--- src/rtl/pulse_meter_pkg.sv ---
// Shared definitions for the pulse meter: FSM state encoding and default sizing.
package pulse_meter_pkg;

  localparam int DEFAULT_CNT_W          = 24;
  localparam int DEFAULT_TIMEOUT_CYCLES = 10000000;
  localparam int DEFAULT_TIMEOUT_TURBO  = 1000;

  typedef enum logic [1:0] {
    IDLE = 2'd0,
    ARM  = 2'd1,
    HIGH = 2'd2,
    LOW  = 2'd3
  } state_t;

endpackage

--- src/rtl/pulse_meter_sync_edge.sv ---
// Two-flop synchroniser followed by a registered rise/fall detector.
// Strobes appear three clocks after the asynchronous input edge.
module sync_edge #(
  parameter logic RESET_VAL = 1'b0
) (
  input  logic clk,
  input  logic reset,
  input  logic signal_in,
  output logic rise,
  output logic fall
);

  logic sync_1, sync_2, sync_prev;

  always_ff @(posedge clk) begin
    if (!reset) begin
      sync_1    <= RESET_VAL;
      sync_2    <= RESET_VAL;
      sync_prev <= RESET_VAL;
      rise      <= 1'b0;
      fall      <= 1'b0;
    end else begin
      sync_1    <= signal_in;
      sync_2    <= sync_1;
      sync_prev <= sync_2;
      rise      <= sync_2 & ~sync_prev;
      fall      <= ~sync_2 & sync_prev;
    end
  end

endmodule

--- src/rtl/pulse_meter.sv ---
// Measures high time and period of an asynchronous pulse train, publishing
// back-to-back results with a sticky no-signal timeout.
module pulse_meter
  import pulse_meter_pkg::*;
#(
  parameter int CNT_W          = DEFAULT_CNT_W,
  parameter int TIMEOUT_CYCLES = DEFAULT_TIMEOUT_CYCLES,
  parameter int TIMEOUT_TURBO  = DEFAULT_TIMEOUT_TURBO
) (
  input  logic             clk,
  input  logic             reset,
  input  logic             turbosim,
  input  logic             signal_in,
  input  logic             enable,
  output logic [CNT_W-1:0] meas_high,
  output logic [CNT_W-1:0] meas_period,
  output logic             meas_valid,
  output logic [7:0]       meas_count,
  output logic             no_signal,
  output logic             busy
);

  localparam logic [CNT_W-1:0] CNT_MAX      = '1;
  localparam logic [CNT_W-1:0] LIMIT_NORMAL = CNT_W'(TIMEOUT_CYCLES - 1);
  localparam logic [CNT_W-1:0] LIMIT_TURBO  = CNT_W'(TIMEOUT_TURBO - 1);

  state_t state, next_state;

  logic             rise, fall;
  logic [CNT_W-1:0] period_cnt, high_cnt, high_cap, timeout_cnt;
  logic [CNT_W-1:0] timeout_limit;
  logic             timeout_hit;
  logic             start_meas, capture_high, publish, enter_arm, set_no_signal;

  // Counters restart at 0 on the starting strobe, so the distance between
  // strobes is the counter value plus one.
  function automatic logic [CNT_W-1:0] sat_inc(input logic [CNT_W-1:0] v);
    return (v == CNT_MAX) ? v : v + 1'b1;
  endfunction

  sync_edge #(
    .RESET_VAL(1'b0)
  ) u_sync_edge (
    .clk      (clk),
    .reset    (reset),
    .signal_in(signal_in),
    .rise     (rise),
    .fall     (fall)
  );

  assign timeout_limit = turbosim ? LIMIT_TURBO : LIMIT_NORMAL;
  assign timeout_hit   = (state != IDLE) && (timeout_cnt >= timeout_limit);
  assign busy          = (state != IDLE);

  always_ff @(posedge clk) begin
    if (!reset) state <= IDLE;
    else        state <= next_state;
  end

  always_comb begin
    next_state    = state;
    start_meas    = 1'b0;
    capture_high  = 1'b0;
    publish       = 1'b0;
    enter_arm     = 1'b0;
    set_no_signal = 1'b0;
    if (!enable) begin
      next_state = IDLE;
    end else begin
      case (state)
        IDLE: begin
          next_state = ARM;
          enter_arm  = 1'b1;
        end
        ARM: begin
          if (rise) begin
            next_state = HIGH;
            start_meas = 1'b1;
          end else if (timeout_hit) begin
            enter_arm     = 1'b1;
            set_no_signal = 1'b1;
          end
        end
        HIGH: begin
          // A rise without a preceding fall means the fall was lost: restart.
          if (rise) begin
            start_meas = 1'b1;
          end else if (fall) begin
            next_state   = LOW;
            capture_high = 1'b1;
          end else if (timeout_hit) begin
            next_state    = ARM;
            enter_arm     = 1'b1;
            set_no_signal = 1'b1;
          end
        end
        LOW: begin
          if (rise) begin
            next_state = HIGH;
            publish    = 1'b1;
            start_meas = 1'b1;
          end else if (timeout_hit) begin
            next_state    = ARM;
            enter_arm     = 1'b1;
            set_no_signal = 1'b1;
          end
        end
        default: next_state = IDLE;
      endcase
    end
  end

  always_ff @(posedge clk) begin
    if (!reset) begin
      period_cnt  <= '0;
      high_cnt    <= '0;
      high_cap    <= '0;
      timeout_cnt <= '0;
      meas_high   <= '0;
      meas_period <= '0;
      meas_valid  <= 1'b0;
      meas_count  <= 8'd0;
      no_signal   <= 1'b0;
    end else begin
      if (enter_arm || rise || fall)
        timeout_cnt <= '0;
      else if (state != IDLE && timeout_cnt != CNT_MAX)
        timeout_cnt <= timeout_cnt + 1'b1;

      if (start_meas) begin
        period_cnt <= '0;
        high_cnt   <= '0;
      end else if (state != IDLE) begin
        period_cnt <= sat_inc(period_cnt);
        if (state == HIGH) high_cnt <= sat_inc(high_cnt);
      end

      if (capture_high) high_cap <= sat_inc(high_cnt);

      meas_valid <= publish;
      if (publish) begin
        meas_period <= sat_inc(period_cnt);
        meas_high   <= high_cap;
        meas_count  <= meas_count + 8'd1;
      end

      if (publish)            no_signal <= 1'b0;
      else if (set_no_signal) no_signal <= 1'b1;
    end
  end

endmodule
--- config.mk ---
export PLATFORM = asap7
export DESIGN_NAME = pulse_meter
export DESIGN_NICKNAME = d
export VERILOG_FILES = /design/src/rtl/pulse_meter_pkg.sv /design/src/rtl/pulse_meter_sync_edge.sv /design/src/rtl/pulse_meter.sv
export SDC_FILE = /design/constraint.sdc
export NUM_CORES = 1
export LEC_CHECK = 0
export BUFFER_PORTS_ARGS = -buffer_cell BUFx2_ASAP7_75t_R
export CORE_ASPECT_RATIO = 1.5
export CORE_MARGIN = 1
export CORE_UTILIZATION = 50
export CORNER = TC
export CTS_CLUSTER_DIAMETER = 40
export DETAILED_ROUTE_END_ITERATION = 12
export GPL_TIMING_DRIVEN = 0
export HOLD_SLACK_MARGIN = 2.0
export PLACE_DENSITY = 0.7
export REMOVE_ABC_BUFFERS = 1
export SYNTH_ARGS = -nofsm -noshare
export SYNTH_HDL_FRONTEND = slang
export SYNTH_SLANG_ARGS = --single-unit
--- constraint.sdc ---
# times in ps, capacitances in fF
create_clock -name clk -period 580 [get_ports clk]
set_clock_uncertainty 20 [all_clocks]
set_input_delay 116 -clock clk [delete_from_list [all_inputs] [get_ports clk]]
set_output_delay 116 -clock clk [all_outputs]
set_load 5 [all_outputs]
# Yosys cells after proc, flatten, opt, wreduce, memory -nomap -nowiden
# Index checks and enable logic that the tools add are counted.
# word_totals
ff_bits	161
wordCells	73
# op_classes
add_sub_neg	4
n_lt_le_gt_ge	1
n_eq_ne	8
mux	26
bitwise_logic	5
reduce_logical	14
# ops
cell	count
$add A24 B1 Y24 const B	3
$mux W24	3
$eq A24 B24 Y1 const B	2
$ge A24 B24 Y1	1
$ne A24 B24 Y1 const B	1
$mux W1	15
$mux W2	5
$add A8 B1 Y8 const B	1
$pmux W2 S4	1
$reduce_or A2 Y1	4
$reduce_and A2 Y1	3
$eq A2 B2 Y1 const B	2
$not A1 Y1	3
$pmux W1 S3	1
$reduce_or A3 Y1	1
$and A1 B1 Y1	2
$eq A2 B1 Y1 const B	1
$logic_and A1 B1 Y1	2
$logic_not A2 Y1	1
$logic_or A1 B1 Y1	2
$ne A2 B1 Y1 const B	1
$ne A2 B2 Y1 const B	1
$pmux W1 S2	1
$reduce_bool A2 Y1	1

# Depth between registers and ports, before layout
# Gate-level depths: netlist of the first run.
# depth
word_depth	11
mapped_depth	9
depth_no_buf	6

# By module
# A second synthesis of the first run with hierarchy kept.
# hier_totals
hier_cells	878
area_unflattened_um2	113.666
# by_module_without_submodules
mod	n_inst	cells_each	area_each_um2	seq_area_each_um2
pulse_meter	1	863	111.508	45.490
sync_edge	1	15	2.158	1.458

# Worst setup path before layout of the first run
# OpenSTA, ideal clock, no wires.
# synth_path
kind	input-to-reg
startpoint	input port enable
endpoint	register meas_count[7]
setup_time_ps	17.1
arrival_time_ps	367.4
required_ps	542.9
path_slack_ps	175.5
stages	7
cell_sequence	BUFx2 -> INVx1 -> OR4x1 -> OR5x1 -> OR4x1 -> XNOR2x2 -> AND2x2
# synth_via
elab_chain_cells	1
# synth_lines
element	line	source
from (decl)	pulse_meter.sv:14	input logic enable,
$mux W1	pulse_meter.sv:67	if (!enable) begin
to (signal assigned)	pulse_meter.sv:144	meas_count <= meas_count + 8'd1;
to (decl)	pulse_meter.sv:18	output logic [7:0] meas_count,
# No other way between the ends.
# A chain may end at the register's enable or synchronous reset.

# Worst setup path in the final report of the first run
# layout_path
startpoint	register state[0]
endpoint	output port busy
# layout_via
elab_chain_cells	1
# layout_lines
element	line	source
from (decl)	pulse_meter.sv:27	state_t state, next_state;
from (signal assigned)	pulse_meter.sv:57	else state <= next_state;
$reduce_bool A2 Y1	pulse_meter.sv:53	assign busy = (state != IDLE);
to (decl)	pulse_meter.sv:20	output logic busy
# No other way between the ends.

==> flow_metrics.env, run 1 <==
export IMPL_avgSynthCellArea_um2=0.1295
export IMPL_place_area_um2=120.6
export IMPL_setup_viol=0
export IMPL_holdCritPathClass="in -> reg"
export IMPL_clock_tree_buffer_depth=2
export IMPL_fin_setup_tns_ps=0
export IMPL_drive_gt1_share_pct=31.66
export IMPL_wl_m2_um=701
export IMPL_cts_sinks=161
export IMPL_yosysSeqAreaShare_pct=40.52
export IMPL_grt_pass1_vias=6939
export IMPL_slew_violations=0
export IMPL_final_area_um2=126.8
export IMPL_grt_max_degree=82
export IMPL_postRouteWirelength_um=1859
export IMPL_die_y_um=20.64
export IMPL_power_density_mw_per_mm2=5421
export IMPL_status="finished, final reports clean"
export IMPL_numCtsBuffers=17
export IMPL_first_iter_violations=187
export IMPL_rsz0062_at_grt="false"
export IMPL_tritoncts="built"
export IMPL_gp_congestion=0.5189
export IMPL_instances_no_fill=1071
export IMPL_num_vias=7336
export IMPL_synth_seq_cells=161
export IMPL_leakagePower_nw=125.0
export IMPL_core_um2=227.0
export IMPL_die_area_um2=297.9
export IMPL_dr_pass1_iters=4
export IMPL_cp_required_ps=444
export IMPL_drtAntennaViolNets=0
export IMPL_area_growth_pct=9.450
export IMPL_yosys_warnings=1
export IMPL_vdd_drop_max_mv=2.017
export IMPL_cp_start_kind="register"
export IMPL_yosysUniqueCellTypes=30
export IMPL_maxCapViolations=0
export IMPL_die_x_um=14.43
export IMPL_tightest_slew_ps=268.6
export IMPL_num_rows=68
export IMPL_synthCells=895
export IMPL_initial_core_util_pct=51.03
export IMPL_path_class="reg -> out"
export IMPL_post_drt_wl_per_cell_um=1.736
export IMPL_period_share_pct=82.64
export IMPL_io_buffers=63
export IMPL_endpoint_kind="output port"
export IMPL_grtUsageTotal_pct=7.758
export IMPL_route_m4_wl_um=102
export IMPL_critPathArrivalTime_ps=343
export IMPL_grt_pass1_wl_um=3107
export IMPL_cts_resized=0
export IMPL_postCtsSetupBuffers=0
export IMPL_fmax_mhz=2086
export IMPL_path_clk_slew_ps=16
export IMPL_root_buffer="BUFx4"
export IMPL_hold_buffers=0
export IMPL_finalHoldViolCount=0
export IMPL_detailed_place_hpwl_um=1271
export IMPL_critPathMaxFanout=22
export IMPL_final_nets=927
export IMPL_dr_wl_m3_um=1006
export IMPL_htreeDepth=4
export IMPL_timing_slew_headroom_pct=16.05
export IMPL_grt_ovfl_total=0
export IMPL_antenna_cells=0
export IMPL_boundaryPins=64
export IMPL_clkLatencyLatePin_ps=86
export IMPL_final_util_pct=55.86
export IMPL_syn_cell_area_um2=115.9
export IMPL_vias_per_cell=6.850
export IMPL_drc=0
export IMPL_finalCriticalPeriod_ps=479.3
export IMPL_dp_cells=1039
path summary, 6_finish.rpt:
| path | from | endpoint | slack, ps | cells past startpoint |
|---|---|---|---|---|
| max | state[0]$_SDFFE_PN0P_ | busy | 101 | 3 |
| min | signal_in | u_sync_edge.sync_1$_SDFF_PN0_ | 29 | 2 |
| max reg2reg | state[0]$_SDFFE_PN0P_ | timeout_cnt[16]$_SDFFE_PP0P_ | 112 | 6 |
| min reg2reg | u_sync_edge.sync_1$_SDFF_PN0_ | u_sync_edge.sync_2$_SDFF_PN0_ | 31 | 1 |
per-stage QoR:
step | hold slack (ps) | setup slack, ps | power [mW]
after floorplan | 28.39 | 109.2 | 0.3523
after global placement | 35.70 | 27.14 | 0.3577
after detailed placement | 36.25 | 63.62 | 0.3577
after CTS | 26.41 | 93.90 | 0.6926
after global routing | 23.86 | 79.25 | 0.7011
final | 29.32 | 100.7 | 0.6875
per-layer routing:
layer / GRT usage [%] / vias to the layer above / part of all wire [%]
M6: 0 / 0 / 0
M5: 2.483 / 0 / 2.6
M7: 0 / - / 0
M4: 2.249 / 57 / 5.5
M2: 15.94 / 3973 / 38
M1: - / 3075 / -
M3: 16.90 / 231 / 54
state kept, by name, indices dropped and copies added (netlist names):
signal	count
high_cap	24
high_cnt	24
meas_high	24
meas_period	24
period_cnt	24
timeout_cnt	24
meas_count	8
state	2
meas_valid	1
no_signal	1
u_sync_edge.fall	1
u_sync_edge.rise	1
u_sync_edge.sync_1	1
u_sync_edge.sync_2	1
u_sync_edge.sync_prev	1
worst max-delay path: stages (launching register included):
cell,delay (ps)
DFFHQNx1,73
AND2x2,66
INVx1,67
BUFx2,49
area by class of cell:
type | count | area [um2]
Tap cell | 136 | 3.966
Fill cell | 1274 | 100.2
Inverter | 111 | 4.855
Clock buffer | 26 | 5.686
Sequential cell | 161 | 46.95
Timing Repair Buffer | 67 | 5.351
Clock inverter | 6 | 0.5686
Multi-Input combinational cell | 564 | 59.44
synthesized netlist by cell type (all sizes together):
library cell	n	share of area (%)
AND2	60	4.5
AND3	47	3.5
AND4	7	0.62
AND5	1	0.10
AO21	25	1.9
AO22	3	0.34
AO221	2	0.25
AO32	19	1.9
AOI21	6	0.60
AOI211	2	0.30
AOI221	2	0.35
BUF	59	4.0
DFFHQN	161	41
INV	111	4.2
NAND2	70	5.3
NAND3	4	0.55
NOR2	38	2.9
NOR3	13	1.8
OA21	20	1.8
OA211	44	4.4
OA31	1	0.19
OAI21	33	3.3
OR2	21	1.6
OR3	44	3.3
OR4	36	3.2
OR5	15	1.5
XNOR2	26	3.6
XOR2	25	3.5
logic make-up (layout without fill, tap and decap cells):
kind of cell	count (synthesis)	after routing	share of synthesized area [%]
and+or+nand+nor	356	356	28.89
buffers and inverters	170	210	8.179
DFF	161	161	40.52
AOI/OAI and AO/OA	157	157	15.35
xor gates and xnor gates	51	51	7.059
layout by cell type, fill, tap and decap left out, types with 3 or more instances in the layout:
cell / instances
DFFHQNx1: 161
INVx1: 111
NAND2x1: 70
BUFx2: 64
AND2x2: 60
AND3x1: 47
OR3x1: 44
OA211x2: 44
NOR2x1: 38
OR4x1: 36
OAI21x1: 33
XNOR2x2: 26
AO21x1: 25
XOR2x2: 25
BUFx10: 23
OR2x2: 21
OA21x2: 20
AO32x1: 19
OR5x1: 15
NOR3x1: 13
AND4x1: 7
AOI21x1: 6
NAND3x1: 4
AO22x1: 3
BUFx24: 3
INVx5: 3
power by group:
part	leakage, nW	internal, mW	switching [mW]
clock network	9.30	0.211	0.130
logic	80.4	0.00356	0.0113
registers	35.2	0.330	0.00111
Note: power is estimated with default switching activity, not from simulation.
==> inputs of run 2 (changes only) <==
--- a/config.mk
+++ b/config.mk
@@ -5,6 +5,7 @@
 export SDC_FILE = /design/constraint.sdc
 export NUM_CORES = 1
 export LEC_CHECK = 0
+export ABC_AREA = 1
 export BUFFER_PORTS_ARGS = -buffer_cell BUFx2_ASAP7_75t_R
 export CORE_ASPECT_RATIO = 1.5
 export CORE_MARGIN = 1
@@ -14,7 +15,7 @@
 export DETAILED_ROUTE_END_ITERATION = 12
 export GPL_TIMING_DRIVEN = 0
 export HOLD_SLACK_MARGIN = 2.0
-export PLACE_DENSITY = 0.7
+export PLACE_DENSITY = 0.73
 export REMOVE_ABC_BUFFERS = 1
 export SYNTH_ARGS = -nofsm -noshare
 export SYNTH_HDL_FRONTEND = slang
==> constraint.sdc (replaced) <==
# times in ps, capacitances in fF
create_clock -name clk -period 424 [get_ports clk]
set_clock_uncertainty 20 [all_clocks]
set_input_delay 84.8 -clock clk [delete_from_list [all_inputs] [get_ports clk]]
set_output_delay 84.8 -clock clk [all_outputs]
set_load 5 [all_outputs]
==> flow_metrics.env, run 2 <==
export IMPL_power_total_mw=0.9250
export IMPL_drive_gt1_share_pct=21.36
export IMPL_synth_compound_area_share_pct=26.12
export IMPL_maxCapViolations=0
export IMPL_vdd_drop_max_mv=2.807
export IMPL_synthCells=914
export IMPL_synthFlopType="DFFHQNx1"
export IMPL_grt_pass1_vias=7243
export IMPL_synthXorXnorAreaFrac_pct=5.844
export IMPL_top_usage_layer="M3"
export IMPL_synth_most_common_cell="DFFHQNx1"
export IMPL_initial_core_util_pct=50.78
export IMPL_syn_cell_area_um2=118.0
export IMPL_gr_usage_m3_pct=17.93
export IMPL_fin_ws_ps=19.38
export IMPL_synth_fa_ha_area_share_pct=0
export IMPL_fmax_mhz=2471
export IMPL_area_growth_pct=10.40
export IMPL_vias_per_cell=6.612
export IMPL_rsz0062_at_grt="false"
export IMPL_timing_rr_start="state[0]$_SDFFE_PN0P_"
export IMPL_grt_max_degree=33
export IMPL_timing_slew_headroom_pct=45.74
export IMPL_endpoint_kind="register"
export IMPL_grtUsageTotal_pct=8.144
export IMPL_grt_use_m2_pct=16.62
export IMPL_clkLatencyLatePin_ps=86
export IMPL_synth_seq_cells=161
export IMPL_synthTopCellsByCount="161 x DFFHQNx1, 136 x INVx1, 92 x AOI21x1"
export IMPL_core_um2=232.4
export IMPL_detailed_place_hpwl_um=1368
export IMPL_synth_comb_area_leader="compound AO/OA/AOI/OAI gates"
export IMPL_io_buffers=63
export IMPL_critPathArrivalTime_ps=453
export IMPL_yosysTopAreaCellShare_pct=39.78
export IMPL_drtAntennaViolNets=0
export IMPL_grt_m4_usage_pct=2.058
export IMPL_finalCriticalPeriod_ps=404.6
export IMPL_layout_commonest_cell="DFFHQNx1"
export IMPL_gp_congestion=0.5245
export IMPL_dr_pass1_iters=3
export IMPL_final_cell_mix="161 x DFFHQNx1, 129 x INVx1, 92 x AOI21x1"
export IMPL_synth_simple_gate_area_share_pct=20.18
export IMPL_grt_ovfl_total=0
export IMPL_cts_sinks=161
export IMPL_tightest_slew_ps=173.6
export IMPL_htreeDepth=4
export IMPL_period_share_pct=95.43
export IMPL_status="finished, final reports clean"
export IMPL_clock_tree_buffer_depth=2
export IMPL_numCtsBuffers=17
export IMPL_yosys_warnings=1
export IMPL_cp_start_kind="register"
export IMPL_async_reset_ff_share_pct=0
export IMPL_hp_start="reset"
export IMPL_die_x_um=14.54
export IMPL_path_class="reg -> reg"
export IMPL_critPathMaxFanout=27
export IMPL_die_area_um2=302.7
export IMPL_yosysUniqueCellTypes=32
export IMPL_place_area_um2=124.5
export IMPL_tritoncts="built"
export IMPL_route_m4_wl_um=101
export IMPL_holdCritPathClass="in -> reg"
export IMPL_postRouteWirelength_um=1926
export IMPL_final_area_um2=130.3
export IMPL_post_drt_wl_per_cell_um=1.732
export IMPL_fin_setup_tns_ps=0
export IMPL_ys_top_cells_by_area="DFFHQNx1 40%, AOI21x1 9.1%, NOR2x1 6.5%"
export IMPL_setup_viol=0
export IMPL_antenna_cells=0
export IMPL_num_vias=7352
export IMPL_worstSetupStartpoint="state[0]$_SDFFE_PN0P_"
export IMPL_slew_violations=0
export IMPL_die_y_um=20.82
export IMPL_power_density_mw_per_mm2=7100
export IMPL_avgSynthCellArea_um2=0.1291
export IMPL_ff2ff_setup_slack_ps=19
export IMPL_dp_slack_ps=-402.5
export IMPL_wl_m2_um=732
export IMPL_boundaryPins=64
export IMPL_holdWs_ps=14.73
export IMPL_drc=0
export IMPL_synth_largest_area_cell="DFFHQNx1"
export IMPL_grt_pass1_wl_um=3254
export IMPL_first_iter_violations=141
export IMPL_dr_wl_m3_um=1034
export IMPL_yosysSeqAreaShare_pct=39.78
export IMPL_path_clk_slew_ps=17
export IMPL_num_rows=69
export IMPL_root_buffer="BUFx4"
export IMPL_final_nets=969
export IMPL_cp_required_ps=472
export IMPL_finalHoldViolCount=0
export IMPL_leakagePower_nw=118.1
run 2: cell types whose count changed after synthesis, sizes merged, moves of 17 or more:
| cell | change |
|---|---|
| AOI21 | +86 |
| AO21 | +58 |
| NOR2 | +51 |
| OA211 | -43 |
| OR3 | -38 |
| OAI22 | +36 |
| AND2 | -34 |
| OR4 | -32 |
| INV | +27 |
| AND3 | -25 |
| BUF | -19 |
| AO32 | -18 |
| OR2 | -17 |
| XNOR2 | -17 |
run 2: through the flow:
step | util (%) | cells
5_1_grt | 56.06 | 1112
4_1_cts | 56.03 | 1112
3_5_place_dp | 53.59 | 1079
3_3_place_gp | 53.02 | 1075
2_1_floorplan | - | 874
6_report | 56.06 | 1112
run 2: path summary, 6_finish.rpt:
check	to	cells after the start
worst min register to register	meas_high[3]$_SDFFE_PN0P_	1
worst max-delay path	high_cap[12]$_SDFFE_PN0P_	7
worst max register to register	high_cap[12]$_SDFFE_PN0P_	7
worst min-delay path	meas_count[5]$_SDFFE_PN0P_	2
run 2: what timing repair did:
item                       CTS  global route
setup buffers                2             0
hold buffers                 1             0
gates cloned                 1             0
gates resized for setup     17             4
hold endpoints to repair     1             0
pin swaps                    1             2
setup endpoints to repair  133            24
run 2: power by group:
part / internal, mW / switching [mW]
sequential: 0.463 / 0.0115
combinational: 0.0251 / 0.0431
clock: 0.213 / 0.169
total: 0.701 / 0.224
run 2: final cells by class:
class / count / area [um2]
clock buffer: 23 / 4.287
clock inverter: 6 / 0.5686
fill: 1259 / 102.1
inverter: 138 / 6.386
multi-input combinational: 576 / 61.89
sequential: 161 / 46.95
tap: 138 / 4.024
timing repair buffer: 70 / 6.182
run 2: logic make-up (layout without fill, tap and decap cells):
kind of cell	count (synthesis)	in the layout
buf+inv	178	237
simple gates	256	257
compound gates	276	276
flops	161	161
xor+xnor	43	43
run 2: routing by layer:
layer	vias to the layer above	share of wire (%)
M3	219	54
M4	56	5.2
M2	4013	38
M5	0	3.0
M7	-	0
M6	0	0
M1	3064	-
run 2: critical path, stage by stage, from the launching register on:
cell and delay, ps:
DFFHQNx1 70, INVx2 21, NOR2x2 74, INVx6 49
NOR2x2 57, INVx5 36, AO21x1 35, AOI21x1 13
==> inputs of run 3 (changes only) <==
--- a/config.mk
+++ b/config.mk
@@ -15,7 +15,7 @@
 export DETAILED_ROUTE_END_ITERATION = 12
 export GPL_TIMING_DRIVEN = 0
 export HOLD_SLACK_MARGIN = 2.0
-export PLACE_DENSITY = 0.73
+export PLACE_DENSITY = 0.77
 export REMOVE_ABC_BUFFERS = 1
 export SYNTH_ARGS = -nofsm -noshare
 export SYNTH_HDL_FRONTEND = slang
==> flow_metrics.env, run 3 (same netlist as run 2, synthesis figures left out) <==
export IMPL_status="finished, final reports clean"
export IMPL_initial_core_util_pct=50.78
export IMPL_detailed_place_hpwl_um=1372
export IMPL_grt_max_degree=32
export IMPL_crit_path_top_delay_cell="DFFHQNx2"
export IMPL_critPathMaxFanout=31
export IMPL_grt_pass1_vias=7213
export IMPL_multi_input_area_um2=61.98
export IMPL_grt_use_m2_pct=16.56
export IMPL_cp_start_kind="register"
export IMPL_num_rows=69
export IMPL_period_share_pct=95.21
export IMPL_max_stage_delay_ps=79
export IMPL_critPathArrivalTime_ps=299
export IMPL_drc=0
export IMPL_finalHoldViolCount=0
export IMPL_timing_slew_headroom_pct=48.36
export IMPL_endpoint_kind="output port"
export IMPL_layout_commonest_cell="DFFHQNx1"
export IMPL_maxCapViolations=0
export IMPL_regArea_um2=46.96
export IMPL_top_usage_layer="M3"
export IMPL_drive_gt1_share_pct=21.49
export IMPL_first_iter_violations=138
export IMPL_path_class="reg -> out"
export IMPL_die_area_um2=302.7
export IMPL_io_buffers=63
export IMPL_gp_congestion=0.5367
export IMPL_slew_violations=0
export IMPL_gr_usage_m3_pct=18.90
export IMPL_fmax_mhz=2477
export IMPL_grt_m4_usage_pct=2.163
export IMPL_area_growth_pct=11.60
export IMPL_num_vias=7352
export IMPL_vias_per_cell=6.594
export IMPL_htreeDepth=4
export IMPL_place_area_um2=124.5
export IMPL_postRouteWirelength_um=1976
export IMPL_holdWs_ps=13.74
export IMPL_cp_cell_sequence="AND2x6 -> INVx6 -> BUFx2"
export IMPL_drtAntennaViolNets=0
export IMPL_vdd_drop_max_mv=3.156
export IMPL_setup_viol=0
export IMPL_path_clk_slew_ps=18
export IMPL_dp_cells=1079
export IMPL_final_cell_mix="160 x DFFHQNx1, 130 x INVx1, 92 x AOI21x1"
export IMPL_grt_ovfl_total=0
export IMPL_grt_pass1_wl_um=3298
export IMPL_cp_required_ps=319
export IMPL_final_nets=969
export IMPL_holdCritPathClass="in -> reg"
export IMPL_boundaryPins=64
export IMPL_antenna_cells=0
export IMPL_finalCriticalPeriod_ps=403.7
export IMPL_die_x_um=14.54
export IMPL_tritoncts="built"
export IMPL_die_y_um=20.82
export IMPL_leakagePower_nw=118.8
export IMPL_tightest_slew_ps=165.3
export IMPL_clkLatencyLatePin_ps=86
export IMPL_power_density_mw_per_mm2=7347
export IMPL_clock_tree_buffer_depth=2
export IMPL_rsz0062_at_grt="false"
export IMPL_numCtsBuffers=17
export IMPL_nFillCells=1266
export IMPL_grtUsageTotal_pct=8.292
export IMPL_root_buffer="BUFx4"
export IMPL_fin_setup_tns_ps=0
export IMPL_cts_sinks=161
export IMPL_dr_pass1_iters=2
export IMPL_post_drt_wl_per_cell_um=1.772
export IMPL_instances_no_fill=1115
export IMPL_final_area_um2=131.7
export IMPL_core_um2=232.4
[run 3: report_power, final]
part	switching (mW)	internal (mW)
clock network	0.199	0.227
logic	0.0432	0.0243
registers	0.0116	0.462
[run 3: metrics by stage]
stage,setup slack [ps],utilization (%),total power [mW]
2_1_floorplan,-254.5,-,0.5438
3_5_place_dp,-421.0,53.59,0.5559
5_1_grt,7.213,56.67,0.9881
3_3_place_gp,-409.0,53.02,0.5538
4_1_cts,0.3791,56.65,0.9709
6_report,20.31,56.67,0.9676
[run 3: what timing repair did]
action,in CTS,in global routing
hold endpoints to repair,1,0
resized for setup,13,3
hold buffers,1,0
setup buffers,1,0
setup endpoints to repair,133,1
cloned,2,0
pin swaps,2,0
[run 3: layout make-up]
| cell class | count | share of cell area, % |
|---|---|---|
| Multi-Input combinational cell | 577 | 47.06 |
| Sequential cell | 161 | 35.66 |
| Timing Repair Buffer | 69 | 4.583 |
| Clock buffer | 20 | 3.199 |
| Tap cell | 138 | 3.055 |
| Inverter | 138 | 4.782 |
| Clock inverter | 12 | 1.661 |
[run 3: routing by layer]
metal  vias up  routed length (um)  part of all wire [%]
M1        3068                   -                     -
M2        3976                 724                    37
M3         254                1085                    55
M4          54                 122                   6.2
M5           0                  43                   2.2
M6           0                   0                     0
M7           -                   0                     0
[run 3: critical path, delay by kind of cell (launching register included)]
kind	cells	cell delay [ps]
buffers and inverters	2	76
DFF	1	79
and+or+nand+nor	1	51
[run 3: path summary, 6_finish.rpt]
| path | cells after the start | endpoint | start | slack (ps) |
|---|---|---|---|---|
| setup / recovery | 3 | busy | state[1]$_SDFFE_PN0P_ | 20 |
| hold / removal | 3 | u_sync_edge.sync_1$_SDFF_PN0_ | signal_in | 14 |
| setup reg to reg | 8 | timeout_cnt[22]$_SDFFE_PP0P_ | timeout_cnt[3]$_SDFFE_PP0P_ | 24 |
| hold reg to reg | 1 | meas_high[19]$_SDFFE_PN0P_ | high_cap[19]$_SDFFE_PN0P_ | 27 |
